File: config.mk
export PLATFORM = asap7
export DESIGN_NAME = ysyx_25030093_lsu_ext
export DESIGN_NICKNAME = d
export VERILOG_FILES = /design/src/rtl/ysyx_25030093_lsu_ext.sv
export SDC_FILE = /design/constraint.sdc
export NUM_CORES = 1
export LEC_CHECK = 0
export ABC_AREA = 1
export BUFFER_PORTS_ARGS = -buffer_cell BUFx2_ASAP7_75t_R
export CORE_MARGIN = 2
export CORE_UTILIZATION = 60
export CORNER = TC
export DETAILED_ROUTE_END_ITERATION = 10
export MAX_ROUTING_LAYER = M5
export PLACE_DENSITY = 0.88
export SYNTH_ARGS = -nofsm -noshare
export SYNTH_HDL_FRONTEND = slang
export SYNTH_SLANG_ARGS = --single-unit
export TNS_END_PERCENT = 1
File: constraint.sdc
# times in ps, capacitances in fF
create_clock -name clock -period 455 [get_ports clock]
set_input_delay 45.5 -clock clock [delete_from_list [all_inputs] [get_ports clock]]
set_output_delay 45.5 -clock clock [all_outputs]
set_load 5 [all_outputs]
File: src/rtl/ysyx_25030093_lsu_ext.sv
// Load/store unit front end: validates an access, issues one memory request,
// aligns store lanes, extends load data and hands one result downstream.
module ysyx_25030093_lsu_ext #(
  parameter logic [31:0] MMIO_BASE  = 32'h1000_0000,
  parameter logic [31:0] MMIO_LIMIT = 32'h1000_0FFF,
  parameter int unsigned TIMEOUT    = 255
) (
  input  logic        clock,
  input  logic        reset,
  input  logic        in_valid,
  output logic        in_ready,
  input  logic [31:0] addr,
  input  logic [31:0] st_data,
  input  logic [3:0]  op,
  output logic        out_valid,
  input  logic        out_ready,
  output logic [31:0] ld_data,
  output logic        err,
  output logic        mem_req,
  output logic [31:0] mem_addr,
  output logic [1:0]  mem_size,
  output logic        mem_wen,
  output logic [31:0] mem_wdata,
  output logic [3:0]  mem_wmask,
  input  logic        mem_resp,
  input  logic [31:0] mem_rdata,
  output logic [1:0]  dbg_state
);

  // Handshakes: an access moves on an edge where in_valid && in_ready, a result
  // leaves on an edge where out_valid && out_ready; valid never waits on ready.
  typedef enum logic [1:0] {
    S_IDLE = 2'd0,
    S_REQ  = 2'd1,
    S_DONE = 2'd2
  } state_e;

  localparam logic [15:0] CNT_LAST = 16'(TIMEOUT - 1);

  state_e      state_q, state_d;
  logic [15:0] cnt_q, cnt_d;
  logic [1:0]  lane_q, lane_d;
  logic [3:0]  op_q, op_d;
  logic        mem_req_q, mem_req_d;
  logic [31:0] mem_addr_q, mem_addr_d;
  logic [1:0]  mem_size_q, mem_size_d;
  logic        mem_wen_q, mem_wen_d;
  logic [31:0] mem_wdata_q, mem_wdata_d;
  logic [3:0]  mem_wmask_q, mem_wmask_d;
  logic [31:0] ld_data_q, ld_data_d;
  logic        err_q, err_d;
  logic        out_valid_q, out_valid_d;

  logic        illegal;
  logic        is_mmio;
  logic [3:0]  base_mask;
  logic [31:0] lane_data;
  logic [31:0] ld_ext;

  always_comb begin
    illegal = (op[1:0] == 2'b11)
            | ((op[1:0] == 2'b01) & addr[0])
            | ((op[1:0] == 2'b10) & (addr[1:0] != 2'b00))
            | (op[2] & op[3]);
    is_mmio = (addr >= MMIO_BASE) && (addr <= MMIO_LIMIT);
    case (op[1:0])
      2'b00:   base_mask = 4'b0001;
      2'b01:   base_mask = 4'b0011;
      default: base_mask = 4'b1111;
    endcase

    // Move the addressed lane down to bit 0, then extend by access size.
    lane_data = mem_rdata >> {lane_q, 3'b000};
    case (op_q[1:0])
      2'b00:   ld_ext = {{24{~op_q[2] & lane_data[7]}}, lane_data[7:0]};
      2'b01:   ld_ext = {{16{~op_q[2] & lane_data[15]}}, lane_data[15:0]};
      default: ld_ext = lane_data;
    endcase
  end

  always_comb begin
    state_d     = state_q;
    cnt_d       = cnt_q;
    lane_d      = lane_q;
    op_d        = op_q;
    mem_req_d   = mem_req_q;
    mem_addr_d  = mem_addr_q;
    mem_size_d  = mem_size_q;
    mem_wen_d   = mem_wen_q;
    mem_wdata_d = mem_wdata_q;
    mem_wmask_d = mem_wmask_q;
    ld_data_d   = ld_data_q;
    err_d       = err_q;
    out_valid_d = out_valid_q;

    case (state_q)
      S_IDLE: begin
        if (in_valid) begin
          lane_d = addr[1:0];
          op_d   = op;
          cnt_d  = 16'd0;
          if (illegal) begin
            state_d     = S_DONE;
            err_d       = 1'b1;
            ld_data_d   = 32'd0;
            out_valid_d = 1'b1;
          end else begin
            state_d     = S_REQ;
            mem_req_d   = 1'b1;
            mem_addr_d  = is_mmio ? addr : {addr[31:2], 2'b00};
            mem_size_d  = is_mmio ? op[1:0] : 2'b10;
            mem_wen_d   = op[3];
            mem_wdata_d = st_data << {addr[1:0], 3'b000};
            mem_wmask_d = op[3] ? (base_mask << addr[1:0]) : 4'b0000;
          end
        end
      end
      S_REQ: begin
        // A response on the final counted cycle still wins over the timeout.
        if (mem_resp) begin
          state_d     = S_DONE;
          mem_req_d   = 1'b0;
          err_d       = 1'b0;
          ld_data_d   = op_q[3] ? 32'd0 : ld_ext;
          out_valid_d = 1'b1;
        end else if (cnt_q == CNT_LAST) begin
          state_d     = S_DONE;
          mem_req_d   = 1'b0;
          err_d       = 1'b1;
          ld_data_d   = 32'd0;
          out_valid_d = 1'b1;
        end else begin
          cnt_d = cnt_q + 16'd1;
        end
      end
      S_DONE: begin
        if (out_ready) begin
          state_d     = S_IDLE;
          out_valid_d = 1'b0;
        end
      end
      default: begin
        state_d     = S_IDLE;
        mem_req_d   = 1'b0;
        out_valid_d = 1'b0;
      end
    endcase
  end

  always_ff @(posedge clock) begin
    if (reset) begin
      state_q     <= S_IDLE;
      cnt_q       <= 16'd0;
      lane_q      <= 2'b00;
      op_q        <= 4'b0000;
      mem_req_q   <= 1'b0;
      mem_addr_q  <= 32'd0;
      mem_size_q  <= 2'b00;
      mem_wen_q   <= 1'b0;
      mem_wdata_q <= 32'd0;
      mem_wmask_q <= 4'b0000;
      ld_data_q   <= 32'd0;
      err_q       <= 1'b0;
      out_valid_q <= 1'b0;
    end else begin
      state_q     <= state_d;
      cnt_q       <= cnt_d;
      lane_q      <= lane_d;
      op_q        <= op_d;
      mem_req_q   <= mem_req_d;
      mem_addr_q  <= mem_addr_d;
      mem_size_q  <= mem_size_d;
      mem_wen_q   <= mem_wen_d;
      mem_wdata_q <= mem_wdata_d;
      mem_wmask_q <= mem_wmask_d;
      ld_data_q   <= ld_data_d;
      err_q       <= err_d;
      out_valid_q <= out_valid_d;
    end
  end

  assign in_ready  = (state_q == S_IDLE);
  assign out_valid = out_valid_q;
  assign ld_data   = ld_data_q;
  assign err       = err_q;
  assign mem_req   = mem_req_q;
  assign mem_addr  = mem_addr_q;
  assign mem_size  = mem_size_q;
  assign mem_wen   = mem_wen_q;
  assign mem_wdata = mem_wdata_q;
  assign mem_wmask = mem_wmask_q;
  assign dbg_state = state_q;

endmodule

Word level (Yosys, flattened, before mapping)
Index checks and enable logic that the tools add are counted.
W data, S select, Z words.

operators by class
  muxes and demuxes = 34
  add/subtract/negate cells = 1
  equality and inequality tests = 14
  divide/modulo/power cells = 0
  magnitude comparators = 2
  shifts and indexed selects = 3
  multipliers = 0
  reduce and logical (&&, ||, !) cells = 13
  bitwise operators = 11

operator list
  kind                     number
  $mux W32                 5
  $pmux W32 S2             2
  $mux W16                 3
  $ge A32 B29 Y1 const B   1
  $le A32 B29 Y1 const B   1
  $pmux W16 S2             1
  $shl A32 B5 Y32          1
  $shr A32 B5 Y32          1
  $add A16 B1 Y16 const B  1
  $eq A16 B8 Y1 const B    1
  $reduce_and A4 Y1        4
  $mux W2                  7
  $mux W1                  10
  $ne A2 B2 Y1 const B     5
  $pmux W4 S2              1
  $eq A2 B1 Y1 const B     3
  $eq A2 B2 Y1 const B     3
  $logic_not A2 Y1         3
  $pmux W1 S3              2
  $pmux W2 S3              1
  $reduce_and A3 Y1        2
  $and A1 B1 Y1            5
  $mux W4                  1
  $reduce_bool A2 Y1       2
  other kinds (8)          12

word-level totals
  latch bits = 0
  RAM bits = 0
  input bits = 105
  memories kept = 0
  memory bits (read-only) = 0
  flip-flop bits (word level) = 130
  logic and storage cells = 91
  output and inout bits = 109

Logic depth before layout (Yosys ltp)
Gate-level depths: netlist of the first run.

  depth after elaboration = 8
  depth in mapped cells = 11
  gate-level depth less buffers = 8

Least setup slack after synthesis of the first run
Ideal clock, no wire load.

  path type = reg-to-reg
  start point = reg state_q[1] (netlist: dbg_state[1])
  end point = reg ld_data_q[14] (netlist: ld_data[14])
  setup slack = 147.4 ps
  period minus slack after synthesis = 307.6 ps
  stages on the path, launching flop included = 10
  buffers on the path = 1
  data arrival time = 286.2 ps
  library setup time = 21.5 ps
  path through = DFFHQNx1 -> INVx3 -> NOR2x1 -> INVx1 -> NOR2x1 -> OAI21x1 -> INVx3 -> BUFx3 -> OAI21x1 -> AOI21x1

on the way
  longest elaborated chain between the ends = 3
  elaborated cells on any way between the ends = 8
  those cells by class = 4 x eq/ne; 1 x mux; 3 x reduce/logical

ends and longest elaborated chain
  what                                                     line  source
  start, declared                                          40    state_e state_q, state_d;
  start signal, assigned                                   166   state_q <= state_d;
  $eq A2 B1 Y1 / $logic_not A2 Y1 (equally long branches)  96    case (state_q)
  $ne A3 B3 Y1 (no source line) (tied with other cells)    n/a
  $reduce_and A4 Y1 (no source line)                       n/a
  end signal, assigned                                     176   ld_data_q <= ld_data_d;
  end, declared                                            50    logic [31:0] ld_data_q, ld_data_d;

Parallel ways exist; a longest one is shown, timed or not.
A chain may end at the register's enable or synchronous reset.

Worst setup path in the final report of the first run
  start point = reg state_q[1] (netlist: dbg_state[1])
  end point = reg ld_data_q[25] (netlist: ld_data[25])

Same word-level chain as after synthesis.

==> impl_metrics.json, run 1 <==
{
  "status": "finished, final reports clean",
  "die_w_um": 17.8,
  "clkSlewWorstSetupHoldPaths_ps": 15,
  "worstSetupPathType": "reg2reg",
  "maxSlewHeadroom_pct": 38.0,
  "synth_top_area_share_pct": 33.4,
  "clock-sinks": 130,
  "period_needed_ps": 392,
  "drtIter0Drc": 204,
  "max_slew.worst_pin.slew_ps": 198,
  "yosysMostFrequentCell": "INVx1",
  "yosys_most_used_dff": "DFFHQNx1",
  "grt-ovfl-total": 0,
  "die-height_um": 17.8,
  "worst_setup_path_start_kind": "flip-flop",
  "critPathLaunch": "dbg_state[1]",
  "ys.warnings.count": 1,
  "rows": 50,
  "grt_start_max_net_pins": 78,
  "crit_chain": "INVx3 > NOR2x1 > INVx1 > NOR2x1 > OAI21x1 > INVx3 > BUFx6f > OAI21x1 > AOI21x1",
  "dieArea_sq_um": 315,
  "wl_mm": 2.77,
  "fin_hold_ws_ps": 3.22,
  "synthTopCellsByArea": "DFFHQNx1 (33%), AOI21x1 (12%), OAI21x1 (12%)",
  "ys_seq_area_share_pct": 33.4,
  "drc_errors": 0,
  "setup_tns_ps": 0,
  "ctsResizeCount": 0,
  "yosys.area.top_type": "DFFHQNx1",
  "hold_path_class": "in2reg",
  "pwr_density_cell_nw_per_um2": 7560,
  "place_hpwl_mm": 2.05,
  "drv_cap": 0,
  "cp-end-kind": "flip-flop",
  "clock_latency_ps": 83,
  "grt_pass1_wl_mm": 4.34,
  "r2r_slack_ps": 63,
  "path_max_fanout": 26,
  "cts_made_buffers": 17,
  "dr.pass1.iters": 4,
  "postRouteAntennaNets": 0,
  "h-tree-depth": 4,
  "wl_per_cell_um": 2.11,
  "synth_nets": 1071,
  "via_per_inst": 6.78,
  "synth_common_cells": "INVx1 (159), DFFHQNx1 (130), AOI21x1 (115), OAI21x1 (115), NOR2x1 (95)",
  "synth_seq_cells": 130,
  "ys_types": 30,
  "arrival_ps": 454,
  "async_flop_share_pct": 0,
  "core_area_sq_um": 184,
  "cp.required_ps": 517,
  "fin_nets": 1307,
  "syn_to_final_growth_pct": 21.8,
  "syn-instance-count": 966,
  "vias": 8913,
  "synth_area_sq_um": 114,
  "initial_core_util_pct": 61.6,
  "setup_ws_ps": 63.3,
  "critPathSlowestCell": "DFFHQNx1",
  "pre_cts_slack_ps": 74.6,
  "maxSlewViolCount": 0,
  "max_stage_delay_ps": 69,
  "grt_usage_pct": 13.7,
  "rsz0062_at_grt": "false",
  "io_pins": 214,
  "io_buffers": 213,
  "cts_tree": "built",
  "fin_skew_ps": 5.15,
  "setup_violations": 0,
  "gp_congestion": 0.643,
  "post_synth.cell_area_avg_sq_um": 0.118,
  "antenna_cells": 0,
  "finalHoldViolCount": 0,
  "cts_root_buffer": "BUFx4",
  "postCtsSetupBuffers": 0,
  "grt_pass1_vias": 8497,
  "r2r-start": "dbg_state[1]",
  "leakage_nw": 122,
  "finalCritPeriodShare_pct": 86.1,
  "ir_worst_vdd_mv": 2.98,
  "n_fill_cell": 899,
  "drive_above_1_share_pct": 33.6,
  "max_freq_ghz": 2.55,
  "rr_worst_depth": 9,
  "endpoint": "ld_data[25]",
  "clk_path_buf_depth": 2,
  "rr_endpoint": "ld_data[25]"
}
-- kinds of logic (layout without fill, tap and decap cells) --
group,Yosys count,in the layout,synth area share [%]
AOI/OAI and AO/OA,356,356,34.8
xor gates and xnor gates,4,4,0.565
buffers and inverters,228,477,11.4
DFF,130,130,33.4
and+or+nand+nor,248,248,19.9
-- report_power, final --
group	switching (mW)	internal, mW
clock network	0.149	0.281
logic	0.149	0.0881
registers	0.0127	0.367
-- per-layer routing --
metal	global-route usage (%)	wire length, um
M7	-	0
M6	-	0
M5	4.28	156
M4	5.36	364
M3	20.3	1280
M2	21.6	973
-- critical path: cells and delay by family, from the launching register on --
kind | cells | cell delay (ps)
AND/OR/NAND/NOR | 2 | 49
AO/OA/AOI/OAI | 3 | 81
flip-flops | 1 | 69
buffers and inverters | 4 | 147
-- area by class of cell --
class	instances	area (sq um)	area share, %
clock buffers	26	5.92	4.28
inverters	164	7.35	5.31
multi-input cells	608	62.8	45.4
flip-flops and latches	130	37.9	27.4
repair buffers	281	21.0	15.2
clock inverters	6	0.525	0.379
well taps	100	2.92	2.11
-- metrics by stage --
step           utilization [%]  std cells  power [mW]  area, sq um
2_1_floorplan                -        966       0.570          114
4_1_cts                   74.9       1311        1.05          138
3_5_place_dp              69.4       1229       0.618          128
6_report                  75.0       1315        1.05          138
5_1_grt                   75.0       1315        1.07          138
3_3_place_gp              69.4       1229       0.617          128
-- how the worst min path moves through the flow --
stage                 start           end  slack (ps)  cells after the start
2_1_floorplan       op_q[3]       op_q[3]          51                      1
3_3_place_gp        op_q[3]       op_q[3]          53                      1
3_5_place_dp   mem_addr[13]  mem_addr[13]          53                      1
4_1_cts            addr[30]  mem_addr[30]       0.007                      4
5_1_grt            addr[18]  mem_addr[18]       -0.06                      4
6_report           addr[21]  mem_addr[21]           3                      4
-- cell usage in the layout, fill, tap and decap left out, types with 9 or more instances in the layout --
| master | count |
|---|---|
| OAI21x1 | 115 |
| AO21x1 | 59 |
| BUFx2 | 267 |
| AND2x2 | 24 |
| AOI21x1 | 115 |
| OA21x2 | 49 |
| NAND2x1 | 85 |
| OR2x2 | 9 |
| BUFx10 | 19 |
| NOR2x1 | 95 |
| DFFHQNx1 | 130 |
| AND3x1 | 16 |
| BUFx3 | 10 |
| INVx1 | 158 |
-- state kept, by name (all words and copies together) (netlist names) --
register,flops
op_q,4
mem_wen,1
mem_size,2
lane_q,2
out_valid,1
mem_req,1
ld_data,32
mem_addr,32
dbg_state,2
err,1
mem_wdata,32
cnt_q,16
mem_wmask,4
-- what timing repair did --
item                       CTS  global route
setup endpoints to repair    0             0
hold endpoints to repair    33             4
hold buffers                50             4
Power figures use the tool's default switching activity.
==> inputs of run 2 (changes only) <==
- ABC_AREA: 1 -> unset
- CAP_MARGIN: unset -> 20
- CORE_UTILIZATION: 60 -> 59
==> impl_metrics.json, run 2 <==
{
  "wl_m3_mm": 1.27,
  "rows": 48,
  "rr_worst_depth": 6,
  "p_seq_share_pct": 37.6,
  "yosysMostFrequentCell": "INVx1",
  "worstSetupPathType": "reg2reg",
  "switching_share_pct": 30.4,
  "cellInternalPower_mw": 0.683,
  "h-tree-depth": 4,
  "gp_congestion": 0.641,
  "layout_commonest_cell": "BUFx2",
  "switching_power_mw": 0.298,
  "synthTopCellsByArea": "DFFHQNx1 (36%), OA211x2 (8.4%), AO21x1 (7.8%)",
  "setup_violations": 0,
  "finalHoldViolCount": 0,
  "grt_start_max_net_pins": 77,
  "clkSlewWorstSetupHoldPaths_ps": 16,
  "synth_nets": 1006,
  "io_buffers": 213,
  "worst_setup_path_start_kind": "flip-flop",
  "synth_seq_cells": 130,
  "cts_tree": "built",
  "io_pins": 214,
  "yosys.area.top_type": "DFFHQNx1",
  "synth_common_cells": "INVx1 (145), DFFHQNx1 (130), AO21x1 (94)",
  "drtIter0Drc": 232,
  "drv_cap": 0,
  "grt_pass1_wl_mm": 4.21,
  "n_fill_cell": 852,
  "setup_tns_ps": 0,
  "max_slew.worst_pin.slew_ps": 161,
  "die-height_um": 17.4,
  "core_area_sq_um": 172,
  "yosys_most_used_dff": "DFFHQNx1",
  "ir_worst_vdd_mv": 3.43,
  "ys_seq_area_share_pct": 36.0,
  "period_needed_ps": 346,
  "clk_path_buf_depth": 2,
  "antenna_cells": 0,
  "leakage_nw": 120,
  "async_flop_share_pct": 0,
  "critPathSlowestCell": "DFFHQNx1",
  "drc_errors": 0,
  "synth_area_sq_um": 105,
  "vias": 8998,
  "cp.required_ps": 523,
  "ctsResizeCount": 0,
  "dr.pass1.iters": 4,
  "synth_top_area_share_pct": 36.0,
  "clock_latency_ps": 86,
  "clock-sinks": 130,
  "cp-end-kind": "flip-flop",
  "max_freq_ghz": 2.89,
  "layout_common_cells": "BUFx2 (252), INVx1 (144), DFFHQNx1 (130)",
  "initial_core_util_pct": 61.2,
  "cpLargestDelayFamily": "simple AND/OR/NAND/NOR gates",
  "pwr-share-clk_pct": 40.9,
  "dieArea_sq_um": 302,
  "combPwrFrac_pct": 21.5,
  "cts_made_buffers": 17,
  "wl_per_cell_um": 2.24,
  "arrival_ps": 414,
  "fin_skew_ps": 7.75,
  "via_per_inst": 7.37,
  "max_stage_delay_ps": 86,
  "place_hpwl_mm": 1.98,
  "postRouteAntennaNets": 0,
  "path_max_fanout": 23,
  "maxSlewHeadroom_pct": 49.8,
  "grt-ovfl-total": 0,
  "ys_types": 34,
  "wirelength_m2_um": 910,
  "grt_pass1_vias": 8208,
  "fin_hold_ws_ps": 3.40,
  "syn_to_final_growth_pct": 22.9,
  "hold_path_class": "in2reg",
  "m4WireLength_um": 370,
  "finalCritPeriodShare_pct": 75.9,
  "grt_usage_pct": 13.9,
  "fin_nets": 1217,
  "ys.warnings.count": 1,
  "wl_mm": 2.74,
  "crit_chain": "INVx3 > OR3x1 > AO21x1 > BUFx3 > OR4x1 > NAND3x1",
  "syn-instance-count": 901,
  "maxSlewViolCount": 0,
  "drive_above_1_share_pct": 43.6,
  "cp.depth": 6,
  "worstHoldPathCells": 4,
  "post_synth.cell_area_avg_sq_um": 0.117,
  "status": "finished, final reports clean",
  "worst-path-buf-inv": 2,
  "rsz0062_at_grt": "false",
  "pwr_density_cell_nw_per_um2": 7570,
  "die_w_um": 17.4,
  "cts_root_buffer": "BUFx4"
}
==> run 2: cell types whose count changed in the layout (fill, tap and decap cells not counted), moves of 14 or more <==
cell,previous run,this run
INVx1,158,144
OR3x1,2,54
OR4x1,6,20
OAI21x1,115,2
OR2x2,9,47
AO32x1,8,22
AOI21x1,115,42
AO21x1,59,94
OA211x2,1,76
NOR2x1,95,17
BUFx2,267,252
NAND2x1,85,52
OA21x2,49,4
AND2x2,24,61
==> run 2: metal layers <==
| layer | GRT usage [%] | up-vias | share of wire [%] |
|---|---|---|---|
| M7 | - | - | 0 |
| M6 | - | 0 | 0 |
| M5 | 4.75 | 0 | 6.6 |
| M4 | 4.06 | 154 | 14 |
| M3 | 20.7 | 733 | 47 |
| M2 | 22.6 | 4632 | 33 |
| M1 | - | 3479 | - |
==> run 2: kinds of logic after synthesis <==
family / count (synthesis) / share of synthesized area (%)
buf+inv: 218 / 11.6
simple gates: 298 / 26.2
flops: 130 / 36.0
compound gates: 254 / 26.1
xor+xnor: 1 / 0.166
==> run 2: final timing paths <==
path | endpoint | from | slack [ps]
worst min-delay path | mem_wdata[12] | st_data[12] | 3
worst max register to register | cnt_q[2] | dbg_state[1] | 109
worst min register to register | mem_req | mem_req | 59
worst max-delay path | cnt_q[2] | dbg_state[1] | 109
==> run 2: layout make-up <==
class                   instances  area, sq um  share of cell area (%)
multi-input cells             553         55.3                    42.7
flip-flops and latches        130         37.9                    29.2
repair buffers                262         19.5                    15.0
inverters                     148         6.56                    5.06
clock buffers                  20         4.45                    3.43
clock inverters                12         3.12                    2.41
well taps                      96         2.80                    2.16
==> run 2: timing repair <==
item | CTS | global route
hold buffers | 35 | 4
setup buffers | 0 | 0
endpoints found under the hold margin | 37 | 4
==> run 2: metrics by stage <==
step	power [mW]	area [sq um]	util, %	setup WS [ps]	cells
6_report	0.981	130	75.3	109	1221
5_1_grt	1.00	130	75.3	98.3	1221
4_1_cts	0.981	129	75.1	109	1217
3_5_place_dp	0.584	119	69.2	108	1150
3_3_place_gp	0.583	119	69.2	114	1150
2_1_floorplan	0.540	105	-	174	901
==> run 2: power groups by stage <==
stage	Clock, mW	Sequential, mW	Combinational (mW)
after floorplan	0	0.379	0.162
after global placement	0	0.380	0.202
after detailed placement	0	0.381	0.204
after CTS	0.402	0.369	0.210
after global routing	0.413	0.369	0.219
final	0.401	0.369	0.211
==> run 2: worst min-delay path: stages <==
cell,delay [ps]
BUFx2,17
AOI21x1,13
OR3x1,17
AOI21x1,9
==> inputs of run 3 (changes only) <==
- CORE_UTILIZATION: 59 -> 55
- PLACE_DENSITY: 0.88 -> 0.83
- clock period: 455 -> 330 ps (I/O delays scaled with it)
==> impl_metrics.json, run 3 (synthesis results as in run 2) <==
{
  "syn_to_final_growth_pct": 25.2,
  "setup_tns_ps": 0,
  "cp.required_ps": 406,
  "grt_pass1_wl_mm": 4.24,
  "ir_worst_vdd_mv": 4.22,
  "grt_start_max_net_pins": 59,
  "finalCritPeriodShare_pct": 95.3,
  "place_hpwl_mm": 2.02,
  "drtIter0Drc": 263,
  "grt-ovfl-total": 0,
  "grt_usage_pct": 13.2,
  "cts_root_buffer": "BUFx4",
  "wl_mm": 2.80,
  "vias": 9112,
  "clkSlewWorstSetupHoldPaths_ps": 15,
  "fin_nets": 1273,
  "maxSlewViolCount": 0,
  "combPwrFrac_pct": 22.9,
  "clock-sinks": 130,
  "gp_congestion": 0.648,
  "grt_pass1_vias": 8291,
  "die-height_um": 17.8,
  "finalHoldViolCount": 0,
  "period_needed_ps": 314,
  "drive_above_1_share_pct": 46.3,
  "layout_commonest_cell": "BUFx2",
  "switching_power_mw": 0.366,
  "status": "finished, final reports clean",
  "drv_cap": 0,
  "worst_setup_path_start_kind": "flip-flop",
  "dp.cells": 1165,
  "pwr_density_cell_nw_per_um2": 10100,
  "clock_latency_ps": 84,
  "rows": 50,
  "p_seq_share_pct": 38.4,
  "setup_violations": 0,
  "path_max_fanout": 49,
  "antenna_cells": 0,
  "arrival_ps": 390,
  "maxSlewHeadroom_pct": 53.2,
  "h-tree-depth": 4,
  "drc_errors": 0,
  "core_area_sq_um": 186,
  "initial_core_util_pct": 56.7,
  "die_w_um": 17.8,
  "max_freq_ghz": 3.18,
  "leakage_nw": 125,
  "wl_per_cell_um": 2.18,
  "fin_cells": 1280,
  "io_pins": 214,
  "cts_made_buffers": 17,
  "cellInternalPower_mw": 0.964,
  "hold_path_class": "in2reg",
  "cts_tree": "built",
  "dr.pass1.iters": 4,
  "worstSetupPathType": "reg2reg",
  "switching_share_pct": 27.5,
  "dieArea_sq_um": 318,
  "fin_skew_ps": 5.19,
  "rsz0062_at_grt": "false",
  "max_slew.worst_pin.slew_ps": 150,
  "io_buffers": 213,
  "pwr-share-clk_pct": 38.8,
  "clk_path_buf_depth": 2,
  "cp-end-kind": "flip-flop",
  "layout_common_cells": "BUFx2 (300), INVx1 (144), DFFHQNx1 (130)",
  "final_util_pct": 71.0,
  "via_per_inst": 7.12,
  "postRouteAntennaNets": 0
}
[run 3: changes by cell type in the layout (fill, tap and decap cells not counted), sizes merged]
cell / change
INV: +1
CKINVDC: -8
BUF: +62
[run 3: stage by stage]
| step | cell area (sq um) | setup slack (ps) | hold WS (ps) | power, mW |
|---|---|---|---|---|
| 2_1_floorplan | 105 | 48.7 | 37.0 | 0.745 |
| 3_3_place_gp | 120 | 14.5 | 58.1 | 0.808 |
| 3_5_place_dp | 120 | 10.9 | 58.3 | 0.809 |
| 4_1_cts | 132 | 31.0 | 0.287 | 1.33 |
| 5_1_grt | 132 | 13.5 | 0.364 | 1.36 |
| 6_report | 132 | 15.7 | 3.93 | 1.33 |
[run 3: power by group through the flow]
stage          Clock, mW  Sequential (mW)  Combinational (mW)
3_3_place_gp           0            0.524               0.283
3_5_place_dp           0            0.525               0.285
4_1_cts            0.518            0.511               0.301
5_1_grt            0.534            0.511               0.316
6_report           0.516            0.511               0.304
2_1_floorplan          0            0.522               0.223
[run 3: final timing paths]
check	from	end	slack, ps	cells past startpoint
worst max register to register	dbg_state[0]	mem_addr[18]	16	5
worst min register to register	err	err	58	1
worst min-delay path	st_data[1]	mem_wdata[1]	4	4
worst max-delay path	dbg_state[0]	mem_addr[18]	16	5
[run 3: critical path, stage by stage, from the launching register on]
cell and delay (ps):
DFFHQNx1 82, NAND3x2 37, AOI221x1 28, BUFx3 54
OR2x2 45, OA211x2 37
[run 3: final cells by class]
| class | instances | area [sq um] |
|---|---|---|
| Multi-Input combinational cell | 553 | 55.3 |
| Inverter | 148 | 6.56 |
| Fill cell | 956 | 53.9 |
| Clock inverter | 5 | 0.408 |
| Timing Repair Buffer | 318 | 23.8 |
| Sequential cell | 130 | 37.9 |
| Clock buffer | 26 | 5.10 |
| Tap cell | 100 | 2.92 |
[run 3: layer usage]
metal | share of wire (%) | wire [um] | track usage [%] | vias up
M7 | 0 | 0 | - | -
M6 | 0 | 0 | - | 0
M5 | 5.8 | 163 | 3.88 | 0
M4 | 13 | 360 | 4.30 | 134
M3 | 46 | 1280 | 19.6 | 676
M2 | 36 | 996 | 22.0 | 4713
M1 | - | - | - | 3589
[run 3: repair_timing]
| action | CTS | global route |
|---|---|---|
| endpoints found under the setup margin | 0 | 0 |
| setup buffers | 0 | 0 |
| hold buffers | 78 | 6 |
| endpoints found under the hold margin | 49 | 6 |
| gates resized for setup | 0 | 0 |
